--- src/rtl/mem_access_unit.sv ---
// Memory-stage load/store controller: issues one M-stage access at a time on a
// req/ack data bus, stalls the pipeline until it completes, returns extended load data.
module mem_access_unit #(
   parameter int WIDTH   = 32,
   parameter int TIMEOUT = 255
) (
   input  logic             CLK,
   input  logic             CLR,
   input  logic             MEM_READ_M,
   input  logic             MEM_WRITE_M,
   input  logic [1:0]       MEM_SIZE_M,
   input  logic             MEM_SIGNED_M,
   input  logic [WIDTH-1:0] ADDR_M,
   input  logic [WIDTH-1:0] WRITE_DATA_M,
   output logic             STALL_M,
   output logic [WIDTH-1:0] READ_DATA_M,
   output logic             MISALIGN_M,
   output logic             TIMEOUT_M,
   output logic             BUS_REQ,
   output logic             BUS_WE,
   output logic [WIDTH-1:0] BUS_ADDR,
   output logic [3:0]       BUS_BE,
   output logic [WIDTH-1:0] BUS_WDATA,
   input  logic [WIDTH-1:0] BUS_RDATA,
   input  logic             BUS_ACK
);

   typedef enum logic [1:0] {IDLE, BUSY, DONE} state_t;

   state_t     state;
   logic [7:0] cnt;
   logic [1:0] size_q;
   logic       signed_q;
   logic [1:0] off_q;

   logic             op;
   logic             aligned;
   logic [3:0]       be_n;
   logic [WIDTH-1:0] wdata_n;
   logic [7:0]       lane_b;
   logic [15:0]      lane_h;
   logic [WIDTH-1:0] ext;

   assign op = MEM_READ_M | MEM_WRITE_M;

   always_comb begin
      aligned = 1'b1;
      be_n    = 4'b1111;
      wdata_n = WRITE_DATA_M;
      case (MEM_SIZE_M)
         2'b00: begin
            be_n    = 4'b0001 << ADDR_M[1:0];
            wdata_n = {4{WRITE_DATA_M[7:0]}};
         end
         2'b01: begin
            aligned = ~ADDR_M[0];
            be_n    = ADDR_M[1] ? 4'b1100 : 4'b0011;
            wdata_n = {2{WRITE_DATA_M[15:0]}};
         end
         default: aligned = (ADDR_M[1:0] == 2'b00);
      endcase
   end

   // Extraction uses the lane info latched at issue, not the live M-stage inputs.
   always_comb begin
      lane_b = BUS_RDATA[{off_q, 3'b000} +: 8];
      lane_h = BUS_RDATA[{off_q[1], 4'b0000} +: 16];
      case (size_q)
         2'b00:   ext = signed_q ? {{(WIDTH-8){lane_b[7]}}, lane_b}   : {{(WIDTH-8){1'b0}}, lane_b};
         2'b01:   ext = signed_q ? {{(WIDTH-16){lane_h[15]}}, lane_h} : {{(WIDTH-16){1'b0}}, lane_h};
         default: ext = BUS_RDATA;
      endcase
   end

   assign STALL_M = ~CLR & (((state == IDLE) & op & aligned) | (state == BUSY));

   always_ff @(posedge CLK or posedge CLR) begin
      if (CLR) begin
         state       <= IDLE;
         cnt         <= '0;
         size_q      <= '0;
         signed_q    <= 1'b0;
         off_q       <= '0;
         READ_DATA_M <= '0;
         MISALIGN_M  <= 1'b0;
         TIMEOUT_M   <= 1'b0;
         BUS_REQ     <= 1'b0;
         BUS_WE      <= 1'b0;
         BUS_ADDR    <= '0;
         BUS_BE      <= '0;
         BUS_WDATA   <= '0;
      end else begin
         MISALIGN_M <= 1'b0;
         TIMEOUT_M  <= 1'b0;
         case (state)
            IDLE: begin
               if (op && aligned) begin
                  BUS_REQ   <= 1'b1;
                  BUS_WE    <= MEM_WRITE_M & ~MEM_READ_M;
                  BUS_ADDR  <= {ADDR_M[WIDTH-1:2], 2'b00};
                  BUS_BE    <= be_n;
                  BUS_WDATA <= wdata_n;
                  size_q    <= MEM_SIZE_M;
                  signed_q  <= MEM_SIGNED_M;
                  off_q     <= ADDR_M[1:0];
                  cnt       <= '0;
                  state     <= BUSY;
               end else if (op) begin
                  READ_DATA_M <= '0;
                  MISALIGN_M  <= 1'b1;
               end
            end
            BUSY: begin
               if (BUS_ACK) begin
                  BUS_REQ <= 1'b0;
                  if (!BUS_WE) READ_DATA_M <= ext;
                  state <= DONE;
               end else if (cnt == 8'(TIMEOUT - 1)) begin
                  BUS_REQ     <= 1'b0;
                  READ_DATA_M <= '0;
                  TIMEOUT_M   <= 1'b1;
                  state       <= DONE;
               end else begin
                  cnt <= cnt + 8'd1;
               end
            end
            DONE:    state <= IDLE;
            default: state <= IDLE;
         endcase
      end
   end

endmodule

--- config.mk ---
export PLATFORM = asap7
export DESIGN_NAME = mem_access_unit
export DESIGN_NICKNAME = d
export VERILOG_FILES = /design/src/rtl/mem_access_unit.sv
export SDC_FILE = /design/constraint.sdc
export NUM_CORES = 1
export LEC_CHECK = 0
export BUFFER_PORTS_ARGS = -buffer_cell BUFx2_ASAP7_75t_R
export CELL_PAD_IN_SITES_DETAIL_PLACEMENT = 1
export CELL_PAD_IN_SITES_GLOBAL_PLACEMENT = 1
export CORE_MARGIN = 1.2
export CORE_UTILIZATION = 30
export CORNER = TC
export CTS_CLUSTER_SIZE = 12
export DETAILED_ROUTE_END_ITERATION = 8
export GPL_TIMING_DRIVEN = 0
export PLACE_DENSITY_LB_ADDON = 0.05
export SYNTH_ARGS = -nofsm -noshare
export SYNTH_HDL_FRONTEND = slang
export SYNTH_SLANG_ARGS = --single-unit
--- constraint.sdc ---
# times in ps, capacitances in fF
create_clock -name CLK -period 465 [get_ports CLK]
set_input_delay 23.25 -clock CLK [delete_from_list [all_inputs] [get_ports CLK]]
set_output_delay 23.25 -clock CLK [all_outputs]
set_load 5 [all_outputs]
# Yosys cells after proc, flatten, opt, wreduce, memory -nomap -nowiden
# Index checks and enable logic that the tools add are counted.
# Widths: inputs -> output; s select.
totals:
  ff_bits: 117
  inputBits: 104
  output_inout_bits: 105
classes:
  n_addsub: 1
  n_eq_ne: 11
  shifts: 3
  n_mux: 31
  bitwise: 9
  reduce_logical: 11
ops:
  columns: ["operator", "count"]
  rows:
  - ["$mux 32", 7]
  - ["$pmux 32 s2", 3]
  - ["$shiftx 32x6->16", 1]
  - ["$shiftx 32x6->8", 1]
  - ["$mux 8", 3]
  - ["$pmux 8 s2", 1]
  - ["$mux 1", 9]
  - ["$add 8x1->8 const B", 1]
  - ["$eq 8x8->1 const B", 1]
  - ["$logic_not 2->1", 4]
  - ["$ne 2x2->1 const B", 4]
  - ["$pmux 4 s2", 1]
  - ["$eq 2x1->1 const B", 3]
  - ["$mux 2", 3]
  - ["$reduce_and 5->1", 1]
  - ["$and 1x1->1", 4]
  - ["$mux 4", 1]
  - ["$pmux 1 s2", 2]
  - ["$pmux 2 s2", 1]
  - ["$reduce_and 2->1", 2]
  - ["$reduce_and 4->1", 1]
  - ["$shl 1x2->4 const A", 1]
  - ["$ne 3x2->1 const B", 1]
  - ["$ne 3x3->1 const B", 1]
  - ["other kinds (6)", 9]

# Logic depth before layout (Yosys ltp)
# Gate-level depths: netlist of the first run.
logic_depth:
  word_depth: 6
  mapped_depth: 8
  mapped_depth_nobuf: 5

# Least setup slack after synthesis of the first run
# OpenSTA, ideal clock, no wires.
synth_timing:
  path_type: "reg-to-reg"
  start: "reg cnt[2]"
  end: "reg READ_DATA_M[20]"
  setup_time_ps: 18.9
  arrival_time_ps: 263.7
  required_time_ps: 446.1
  slack_ps: 182.5
  stages_incl_launch_ff: 7
  path_buffers: 1
  path_cell_list: "DFFASRHQNx1 > OR3x1 > OR4x1 > AO211x2 > BUFx3 > NAND2x1 > OA21x2"
synth_via:
  elab_chain_cells: 3
synth_rtl:
  columns: ["item", "line", "rtl"]
  rows:
  - ["from (decl)", "31", "logic [7:0] cnt;"]
  - ["from (signal assigned)", "124", "cnt <= cnt + 8'd1;"]
  - ["$eq 8x8->1", "118", "end else if (cnt == 8'(TIMEOUT - 1)) begin"]
  - ["$ne 3x2->1 (no source line)", null, null]
  - ["$reduce_and 5->1 (no source line)", null, null]
  - ["to (signal assigned)", "116", "if (!BUS_WE) READ_DATA_M <= ext;"]
  - ["to (decl)", "16", "output logic [WIDTH-1:0] READ_DATA_M,"]
# No other way between the ends.
# A chain may end at the register's enable or synchronous reset.

# Worst setup path in the final report of the first run
layout_timing:
  start: "reg state[0]"
  end: "reg READ_DATA_M[8]"
layout_via:
  elab_chain_cells: 3
  word_cells_on_any_way: 9
  cone_classes: "5 x eq/ne; 1 x mux; 3 x reduce/logical"
layout_rtl:
  columns: ["item", "line", "rtl"]
  rows:
  - ["from (decl)", "30", "state_t state;"]
  - ["from (signal assigned)", "79", "state <= IDLE;"]
  - ["from (signal assigned)", "107", "state <= BUSY;"]
  - ["from (signal assigned)", "117", "state <= DONE;"]
  - ["$eq 2x1->1 / $logic_not 2->1 (equally long branches)", "95", "case (state)"]
  - ["$ne 3x2->1 (no source line), or another cell as far along", null, null]
  - ["$reduce_and 5->1 (no source line)", null, null]
# Several ways; a longest one is shown, not always the timed one.

==> tab_implementation.tex, run 1 <==
\begin{tabular}{lr}
\hline
Metric & Value \\
\hline
\multicolumn{2}{l}{\textbf{Clock network}} \\
Cell at the root of the clock tree & BUFx4 \\
Clock-pin slew of the registers on the worst-case setup and hold paths & 16 ps \\
Insertion delay to the later sink of the worst-skew pair & 85 ps \\
Number of buffers created by CTS & 17 \\
Buffer levels on the longest clock path & 2 \\
\# Post-CTS Setup Buffers & 0 \\
Clk sink count & 117 \\
CTS Hold Bufs & 176 \\
Clock tree from TritonCTS & done \\
Resized cells post-CTS & 0 \\
Number of H-tree levels & 4 \\
\multicolumn{2}{l}{\textbf{Die}} \\
Count of pins on the block boundary & 209 \\
Effective utilization at floorplan & 0.307 \\
Core Rows & 65 \\
Core footprint & 313 um2 \\
Overall die width & 20.3 um \\
Die footprint & 412 um2 \\
Die extent in y & 20.3 um \\
\multicolumn{2}{l}{\textbf{Logic synthesis}} \\
Yosys top cell by area & DFFASRHQNx1 \\
Post-synthesis cell count & 704 \\
Post-synth top area share & 0.462 \\
Warning count from the yosys run & 1 \\
Number of storage elements in the synthesis netlist & 117 \\
Syn avg cell area & 0.136 um2 \\
Sequential share of the synthesized area & 0.462 \\
Cell types with the largest area share after synthesis & DFFASRHQNx1 46\%, OA21x2 7.8\%, INVx1 5.8\% \\
Number of library cell types mapped by synthesis & 32 \\
Total standard cell area after synthesis & 96.1 um2 \\
\multicolumn{2}{l}{\textbf{Timing}} \\
Share of the clock period used by the worst path after layout & 0.681 \\
Clk\_skew & 6.29 ps \\
Final hold slack & 4.97 ps \\
Number of endpoints with negative hold slack in the final report & 0 \\
Slew Limit Headroom & 0.538 \\
Setup TNS & 0 ps \\
Final setup violation count & 0 \\
Min Tclk post-route & 316 ps \\
Maximum frequency from static timing analysis & 3160 MHz \\
RSZ-0062 raised after global routing & no \\
Slew @ Worst Pin & 148 ps \\
Final slew viol count & 0 \\
Final Worst Setup Slack & 149 ps \\
\multicolumn{2}{l}{\textbf{Critical path}} \\
Reg2Reg Setup Slack & 149 ps \\
Worst setup path class & flop to flop \\
Worst-path fanout max & 9 \\
Type of element capturing the critical path & flop \\
Nature of the critical path startpoint & flop \\
CP Data Arrival Time & 380 ps \\
Required arrival time at the worst endpoint & 529 ps \\
\multicolumn{2}{l}{\textbf{Routing}} \\
DRT Pass-1 Iters & 4 \\
Routed wire length on M4 & 225 um \\
Count of routing violations after the opening detailed-route iteration & 124 \\
Length of routed wiring on M2 & 1190 um \\
Remaining routing DRC violations & 0 \\
Via total after detailed routing & 8,365 \\
WL M3 & 1430 um \\
Routed wire per std cell & 2.18 um \\
Vias per inst & 6.11 \\
Final wirelength & 2990 um \\
Remaining number of nets flagged by the antenna check after routing & 0 \\
\multicolumn{2}{l}{\textbf{Cells and area}} \\
Antenna diode instance count & 0 \\
Footprint of the flip-flops and latches & 44.4 um2 \\
Number of fillers in the final layout & 2,200 \\
Number of standard cells in the layout, taps in and fillers out & 1,370 \\
Share of the core filled with cells & 0.445 \\
Share of cells above drive strength 1 & 0.560 \\
Multi-input logic area & 42.2 um2 \\
Number of nets in the finished design & 1,331 \\
Area growth from synthesis to layout & 44.9\% \\
\multicolumn{2}{l}{\textbf{Run}} \\
MaxCap Viol Count & 0 \\
\multicolumn{2}{l}{\textbf{Power}} \\
Share of power burned in the clock network & 0.162 \\
Leakage & 0.103 uW \\
Part of the total power dissipated in combinational logic & 0.569 \\
Worst ir drop on vdd & 0.00368 V \\
Part of the total power dissipated in sequential elements & 0.269 \\
Switching part of the total power & 0.412 \\
Total net switching power & 855 uW \\
Internal power & 1220 uW \\
Power density over cell area & 14,900 mW/mm2 \\
\multicolumn{2}{l}{\textbf{Min path}} \\
Tightest Hold Check Type & input pin to flop \\
\multicolumn{2}{l}{\textbf{GRT}} \\
Pin count of the biggest net entering global routing & 51 \\
Global route overflow & 0 \\
Global-route total usage across every layer & 0.0881 \\
Vias in the first global route & 8,239 \\
First-pass GRT wire length & 4500 um \\
\multicolumn{2}{l}{\textbf{Place}} \\
Detailed placer's ending HPWL & 2180 um \\
Port Buffers & 206 \\
Post-placement worst setup slack & 156 ps \\
Number of placed instances with taps included & 1,159 \\
Gpl congestion & 0.558 \\
\multicolumn{2}{l}{\textbf{Run status}} \\
Run status & finished clean \\
\hline
\end{tabular}
[cell type report]
cell class,count,area share
tie cells,119,0.0374
clock buffers,20,0.0282
plain buffers,47,0.0275
flip-flops and latches,117,0.319
inverters,128,0.0405
well taps,130,0.0272
multi-input cells,410,0.303
repair buffers,387,0.208
clock inverters,12,0.00974
[power groups by stage]
stage / Combinational (uW) / Sequential [uW] / Clock [uW]
floorplan: 859 / 557 / 0
global placement: 1110 / 566 / 0
detailed placement: 1110 / 564 / 0
CTS: 1190 / 558 / 342
global route: 1240 / 565 / 353
finish: 1180 / 557 / 337
[logic make-up after synthesis]
family | Yosys count | synth area share
XOR/XNOR | 5 | 0.00835
AO/OA/AOI/OAI | 232 | 0.272
flip-flops | 117 | 0.462
AND/OR/NAND/NOR | 173 | 0.159
other | 2 | 0.000911
buffers and inverters | 175 | 0.0982
[routing by layer]
layer	share of wire	track usage
M7	0	0
M4	0.075	0.0313
M2	0.40	0.191
M5	0.049	0.0286
M6	0	0
M3	0.48	0.179
[final timing paths]
check | startpoint | end | depth (start not counted)
max | state[0] | READ_DATA_M[8] | 7
min | BUS_RDATA[13] | READ_DATA_M[13] | 4
max reg2reg | state[0] | READ_DATA_M[8] | 7
min reg2reg | BUS_BE[0] | BUS_BE[0] | 1
max in group asynchronous | CLR | READ_DATA_M[21] | 5
min in group asynchronous | CLR | size_q[0] | 5
[cells in the final DEF, fill, tap and decap left out, drive strengths merged, types with 4 or more instances in the layout]
cell       count
AO222          4
INV          139
BUF          454
OAI21          6
AO32           8
AND2          42
NAND2         38
OA211         32
AND3          12
XOR2           5
AOI21         11
NOR2           5
AO22          22
AO221          4
TIEHI        117
AO21          58
OR2           62
OR3            8
OA21          73
DFFASRHQN    117
OA31           8
[registers in the layout, indices dropped and copies added (netlist names)]
signal,count
BUS_ADDR,30
BUS_BE,4
BUS_REQ,1
BUS_WDATA,32
BUS_WE,1
MISALIGN_M,1
READ_DATA_M,32
TIMEOUT_M,1
cnt,8
off_q,2
signed_q,1
size_q,2
state,2
[per-stage QoR]
step,area [um2],total power (uW)
6_report,139,2070
5_1_grt,139,2160
4_1_cts,139,2090
3_5_place_dp,121,1680
3_3_place_gp,120,1680
2_1_floorplan,101,1420
[worst max-delay path: stages, from the launching register on]
cell and delay, ps:
DFFASRHQNx1 55, BUFx3 30, INVx1 24, AND3x1 50, AND2x2 41, AND3x1 30, BUFx3 29, OA31x2 33
[Yosys cell counts]
cell,count
AND3x1,12
INVx1,128
TIEHIx1,1
AO22x1,21
AND2x2,42
AO21x1,58
AO32x1,8
OAI21x1,6
BUFx6f,3
OAI22x1,3
AO222x2,4
OR2x2,62
NOR2x1,5
AO221x1,4
AO22x2,1
XOR2x2,5
DFFASRHQNx1,117
BUFx2,33
OR3x1,8
AOI211x1,2
OA21x2,73
NAND2x1,38
OR5x1,2
BUFx4f,1
TIELOx1,1
OA211x2,32
AND4x1,1
OA31x2,8
AOI21x1,11
AO211x2,1
OR4x1,3
BUFx3,10
(Power assumes the default switching activity.)
==> run 2: changes to the inputs <==
==> constraint.sdc (replaced) <==
# times in ps, capacitances in fF
create_clock -name CLK -period 310 [get_ports CLK]
set_input_delay 15.5 -clock CLK [delete_from_list [all_inputs] [get_ports CLK]]
set_output_delay 15.5 -clock CLK [all_outputs]
set_load 5 [all_outputs]
==> tab_implementation.tex, run 2 (same netlist as run 1, synthesis figures left out) <==
\begin{tabular}{lr}
\hline
Metric & Value \\
\hline
\multicolumn{2}{l}{\textbf{Run status}} \\
Run status & finished clean \\
\multicolumn{2}{l}{\textbf{Routing}} \\
Remaining number of nets flagged by the antenna check after routing & 0 \\
Count of routing violations after the opening detailed-route iteration & 145 \\
Remaining routing DRC violations & 0 \\
Via total after detailed routing & 8,664 \\
DRT Pass-1 Iters & 4 \\
Final wirelength & 3020 um \\
Vias per inst & 6.14 \\
Routed wire per std cell & 2.14 um \\
\multicolumn{2}{l}{\textbf{Timing}} \\
Final hold slack & 2.40 ps \\
Share of the clock period used by the worst path after layout & 0.976 \\
RSZ-0062 raised after global routing & no \\
Final Worst Setup Slack & 7.45 ps \\
Final setup violation count & 0 \\
Clk\_skew & 4.80 ps \\
Setup TNS & 0 ps \\
Slew @ Worst Pin & 151 ps \\
Min Tclk post-route & 303 ps \\
Maximum frequency from static timing analysis & 3310 MHz \\
Final slew viol count & 0 \\
Slew Limit Headroom & 0.529 \\
Number of endpoints with negative hold slack in the final report & 0 \\
\multicolumn{2}{l}{\textbf{Min path}} \\
Hold Path Cell Cnt & 5 \\
Worst hold start & MEM\_READ\_M \\
Min-Delay Endpoint & MISALIGN\_M \\
Tightest Hold Check Type & input pin to flop \\
\multicolumn{2}{l}{\textbf{Critical path}} \\
CP Data Arrival Time & 366 ps \\
Reg2Reg Setup Slack & 7 ps \\
Required arrival time at the worst endpoint & 373 ps \\
Startpoint of the worst-slack reg-to-reg timing path & cnt[3] \\
Worst-path fanout max & 10 \\
Reg-to-reg critical path endpoint & READ\_DATA\_M[28] \\
Worst reg-to-reg path cell count & 6 \\
Worst setup path class & flop to flop \\
Nature of the critical path startpoint & flop \\
Type of element capturing the critical path & flop \\
\multicolumn{2}{l}{\textbf{Power}} \\
Leakage & 0.107 uW \\
Worst ir drop on vdd & 0.00507 V \\
Power density over cell area & 22,200 mW/mm2 \\
\multicolumn{2}{l}{\textbf{Die}} \\
Effective utilization at floorplan & 0.307 \\
Die extent in y & 20.3 um \\
Overall die width & 20.3 um \\
Core footprint & 313 um2 \\
Count of pins on the block boundary & 209 \\
Die footprint & 412 um2 \\
Core Rows & 65 \\
\multicolumn{2}{l}{\textbf{Place}} \\
Detailed placer's ending HPWL & 2180 um \\
Port Buffers & 206 \\
Post-placement worst setup slack & 3.80 ps \\
Gpl congestion & 0.554 \\
Post-Place Cell Area & 121 um2 \\
\multicolumn{2}{l}{\textbf{Cells and area}} \\
Number of nets in the finished design & 1,372 \\
Most common cell after layout, fill and taps aside & BUFx2 \\
Summed area of non-filler cells in the final layout & 142 um2 \\
Largest registers ranked by flip-flop count & BUS\_WDATA (32), READ\_DATA\_M (32), BUS\_ADDR (30) \\
Antenna diode instance count & 0 \\
Share of the core filled with cells & 0.456 \\
Commonest cells after routing, fill and taps aside & 457 x BUFx2, 126 x INVx1, 117 x DFFASRHQNx1, 117 x TIEHIx1, 73 x OA21x2 \\
Area growth from synthesis to layout & 48.3\% \\
Share of cells above drive strength 1 & 0.577 \\
\multicolumn{2}{l}{\textbf{GRT}} \\
Vias in the first global route & 8,473 \\
Pin count of the biggest net entering global routing & 48 \\
First-pass GRT wire length & 4570 um \\
Global-route total usage across every layer & 0.0892 \\
Global route overflow & 0 \\
\multicolumn{2}{l}{\textbf{Clock network}} \\
Buffer levels on the longest clock path & 2 \\
Insertion delay to the later sink of the worst-skew pair & 83 ps \\
Clk sink count & 117 \\
Number of buffers created by CTS & 17 \\
Clock-pin slew of the registers on the worst-case setup and hold paths & 14 ps \\
Cell at the root of the clock tree & BUFx4 \\
Number of H-tree levels & 4 \\
Clock tree from TritonCTS & done \\
\multicolumn{2}{l}{\textbf{Run}} \\
MaxCap Viol Count & 0 \\
\hline
\end{tabular}
==> run 2: final cells by class <==
cell class | instances | area, um2
Clock buffer | 27 | 4.93
Fill cell | 2254 | 170
Tap cell | 130 | 3.79
Clock inverter | 5 | 0.394
Multi-Input combinational cell | 410 | 42.3
Timing Repair Buffer | 428 | 32.0
Buffer | 47 | 3.86
Inverter | 128 | 5.66
Sequential cell | 117 | 44.4
Tie cell | 119 | 5.21
==> run 2: how the worst max path moves through the flow <==
stage | from | to | slack (ps) | cells after the start
5_1_grt | state[1] | READ_DATA_M[2] | 0.6 | 6
6_report | cnt[3] | READ_DATA_M[28] | 7 | 6
2_1_floorplan | cnt[2] | READ_DATA_M[20] | 27 | 6
3_5_place_dp | state[0] | READ_DATA_M[9] | 4 | 7
4_1_cts | cnt[1] | READ_DATA_M[4] | 3 | 7
3_3_place_gp | state[0] | READ_DATA_M[10] | 3 | 7
==> run 2: critical path, stage by stage, from the launching register on <==
cell,delay (ps)
DFFASRHQNx1,69
OR3x1,44
OR4x1,50
AO211x2,38
BUFx3,35
NAND2x1,17
OA21x2,23
==> run 2: layer usage <==
metal	global-route usage	routed length [um]	vias up
M3	0.178	1440	405
M1	-	-	3325
M7	0	0	-
M6	0	0	0
M2	0.196	1220	4804
M4	0.0358	244	130
M5	0.0254	118	0
==> run 2: report_power, final <==
group	switching (uW)	internal (uW)
sequential	97.7	739
clock	197	326
combinational	972	837
total	1270	1900
==> run 2: what timing repair did <==
action,CTS,global route
setup buffers,1,2
endpoints found under the hold margin,124,6
gates resized for setup,1,5
endpoints found under the setup margin,10,26
hold buffers,211,6
pin swaps,0,1
==> run 2: through the flow <==
step           instances  power, uW
5_1_grt             1411       3290
6_report            1411       3170
3_5_place_dp        1159       2520
4_1_cts             1403       3180
3_3_place_gp        1157       2510
2_1_floorplan        821       2120
==> run 3: changes to the inputs <==
--- a/config.mk
+++ b/config.mk
@@ -15,6 +15,7 @@
 export DETAILED_ROUTE_END_ITERATION = 8
 export GPL_TIMING_DRIVEN = 0
 export PLACE_DENSITY_LB_ADDON = 0.05
+export SKIP_LAST_GASP = 1
 export SYNTH_ARGS = -nofsm -noshare
 export SYNTH_HDL_FRONTEND = slang
 export SYNTH_SLANG_ARGS = --single-unit
==> constraint.sdc (replaced) <==
# times in ps, capacitances in fF
create_clock -name CLK -period 310 [get_ports CLK]
set_input_delay 0 -clock CLK [delete_from_list [all_inputs] [get_ports CLK]]
set_output_delay 0 -clock CLK [all_outputs]
set_load 5 [all_outputs]
==> tab_implementation.tex, run 3 (same netlist as run 1, synthesis figures left out) <==
\begin{tabular}{lr}
\hline
Metric & Value \\
\hline
\multicolumn{2}{l}{\textbf{Run status}} \\
Run status & finished clean \\
\multicolumn{2}{l}{\textbf{Critical path}} \\
Worst setup path class & flop to flop \\
Reg2Reg Setup Slack & 8 ps \\
Nature of the critical path startpoint & flop \\
Required arrival time at the worst endpoint & 373 ps \\
CP Cell Sequence & OR3x1 -> OR4x1 -> AO211x2 -> BUFx3 -> NAND2x1 -> OA21x2 \\
Critical path's top delay family & simple AND/OR/NAND/NOR gates \\
CP Data Arrival Time & 365 ps \\
Worst-path fanout max & 10 \\
Delay of the slowest cell on the worst path & 69 ps \\
Type of element capturing the critical path & flop \\
Highest-delay cell along the critical path & DFFASRHQNx1 \\
Worst Path Buf+Inv & 1 \\
\multicolumn{2}{l}{\textbf{Cells and area}} \\
Footprint of the flip-flops and latches & 44.4 um2 \\
Antenna diode instance count & 0 \\
Share of cells above drive strength 1 & 0.608 \\
Multi-input logic area & 42.3 um2 \\
Number of fillers in the final layout & 2,331 \\
Largest registers ranked by flip-flop count & BUS\_WDATA (32), READ\_DATA\_M (32), BUS\_ADDR (30) \\
Number of nets in the finished design & 1,475 \\
Summed area of non-filler cells in the final layout & 150 um2 \\
Most common cell after layout, fill and taps aside & BUFx2 \\
Commonest cells after routing, fill and taps aside & 557 x BUFx2, 127 x INVx1, 117 x DFFASRHQNx1, 117 x TIEHIx1, 73 x OA21x2 \\
Area growth from synthesis to layout & 56.2\% \\
\multicolumn{2}{l}{\textbf{Place}} \\
Gpl congestion & 0.554 \\
Post-placement worst setup slack & 3.80 ps \\
Post-Place Cell Area & 121 um2 \\
Port Buffers & 206 \\
Detailed placer's ending HPWL & 2180 um \\
\multicolumn{2}{l}{\textbf{Routing}} \\
Remaining routing DRC violations & 0 \\
Final wirelength & 3170 um \\
Count of routing violations after the opening detailed-route iteration & 137 \\
Routed wire per std cell & 2.09 um \\
Remaining number of nets flagged by the antenna check after routing & 0 \\
DRT Pass-1 Iters & 4 \\
Vias per inst & 6.02 \\
Via total after detailed routing & 9,109 \\
\multicolumn{2}{l}{\textbf{GRT}} \\
First-pass GRT wire length & 4630 um \\
Vias in the first global route & 8,674 \\
Global-route total usage across every layer & 0.0902 \\
Global route overflow & 0 \\
Pin count of the biggest net entering global routing & 48 \\
\multicolumn{2}{l}{\textbf{Die}} \\
Overall die width & 20.3 um \\
Die footprint & 412 um2 \\
Count of pins on the block boundary & 209 \\
Die extent in y & 20.3 um \\
Core Rows & 65 \\
Effective utilization at floorplan & 0.307 \\
Core footprint & 313 um2 \\
\multicolumn{2}{l}{\textbf{Timing}} \\
Share of the clock period used by the worst path after layout & 0.975 \\
Maximum frequency from static timing analysis & 3310 MHz \\
Final slew viol count & 0 \\
Number of endpoints with negative hold slack in the final report & 0 \\
Final setup violation count & 0 \\
Final Worst Setup Slack & 7.77 ps \\
Min Tclk post-route & 302 ps \\
RSZ-0062 raised after global routing & yes \\
Slew @ Worst Pin & 152 ps \\
Clk\_skew & 4.89 ps \\
Slew Limit Headroom & 0.524 \\
\multicolumn{2}{l}{\textbf{Clock network}} \\
Number of buffers created by CTS & 17 \\
Clk sink count & 117 \\
Clock-pin slew of the registers on the worst-case setup and hold paths & 15 ps \\
Buffer levels on the longest clock path & 2 \\
Insertion delay to the later sink of the worst-skew pair & 83 ps \\
Clock tree from TritonCTS & done \\
Cell at the root of the clock tree & BUFx4 \\
Number of H-tree levels & 4 \\
\multicolumn{2}{l}{\textbf{Power}} \\
Total net switching power & 1280 uW \\
Leakage & 0.115 uW \\
Worst ir drop on vdd & 0.00499 V \\
Part of the total power dissipated in combinational logic & 0.576 \\
Share of power burned in the clock network & 0.163 \\
Power density over cell area & 21,400 mW/mm2 \\
Internal power & 1930 uW \\
Post-route total power & 3210 uW \\
Part of the total power dissipated in sequential elements & 0.261 \\
Switching part of the total power & 0.399 \\
\multicolumn{2}{l}{\textbf{Min path}} \\
Tightest Hold Check Type & input pin to flop \\
\multicolumn{2}{l}{\textbf{Run}} \\
MaxCap Viol Count & 0 \\
\hline
\end{tabular}
run 3: cell types whose count changed in the layout (fill, tap and decap cells not counted), sizes merged:
cell  before  now
BUF      502  605
run 3: worst paths after layout:
kind | endpoint | start | depth (start not counted)
max | READ_DATA_M[28] | cnt[3] | 6
min | BUS_WDATA[16] | WRITE_DATA_M[16] | 7
max reg2reg | READ_DATA_M[28] | cnt[3] | 6
min reg2reg | BUS_WDATA[21] | BUS_WDATA[21] | 1
max in group asynchronous | READ_DATA_M[21] | CLR | 7
min in group asynchronous | BUS_ADDR[30] | CLR | 7
run 3: worst min-delay path, stage by stage:
cell,delay [ps]
BUFx2,15
BUFx2,17
BUFx2,17
INVx1,6
BUFx2,15
OA211x2,24
AOI21x1,8
run 3: repair_timing:
item | 4_1_cts | 5_1_grt
setup buffers | 1 | 3
gates resized for setup | 1 | 6
endpoints found under the setup margin | 10 | 33
pin swaps | 0 | 1
hold buffers | 240 | 79
endpoints found under the hold margin | 230 | 69
run 3: power by group through the flow:
stage | Combinational [uW] | Sequential [uW] | Clock (uW)
CTS | 1830 | 838 | 531
global route | 1940 | 849 | 547
floorplan | 1290 | 834 | 0
global placement | 1660 | 847 | 0
finish | 1850 | 837 | 525
detailed placement | 1670 | 847 | 0
run 3: through the flow:
stage                     std cells   util  TNS [ps]  hold slack, ps
final                          1514  0.480         0            4.44
after global routing           1514  0.480     -4.14           0.547
after CTS                      1432  0.460         0           -21.8
after detailed placement       1159  0.387         0            27.4
after global placement         1157  0.384         0            27.2
after floorplan                 821      -         0            10.7
run 3: cell type report:
cell class / instances / share of cell area
Sequential cell: 117 / 0.296
Multi-Input combinational cell: 410 / 0.282
Timing Repair Buffer: 531 / 0.263
Inverter: 128 / 0.0376
Tie cell: 119 / 0.0347
Clock buffer: 27 / 0.0329
Buffer: 47 / 0.0259
Tap cell: 130 / 0.0253
Clock inverter: 5 / 0.00262
run 3: layer usage:
layer,GRT usage,wire length [um],share of wire,vias up
M2,0.197,1280,0.40,5027
M7,0,0,0,-
M1,-,-,-,3531
M4,0.0358,233,0.074,131
M6,0,0,0,0
M3,0.182,1530,0.48,420
M5,0.0251,120,0.038,0
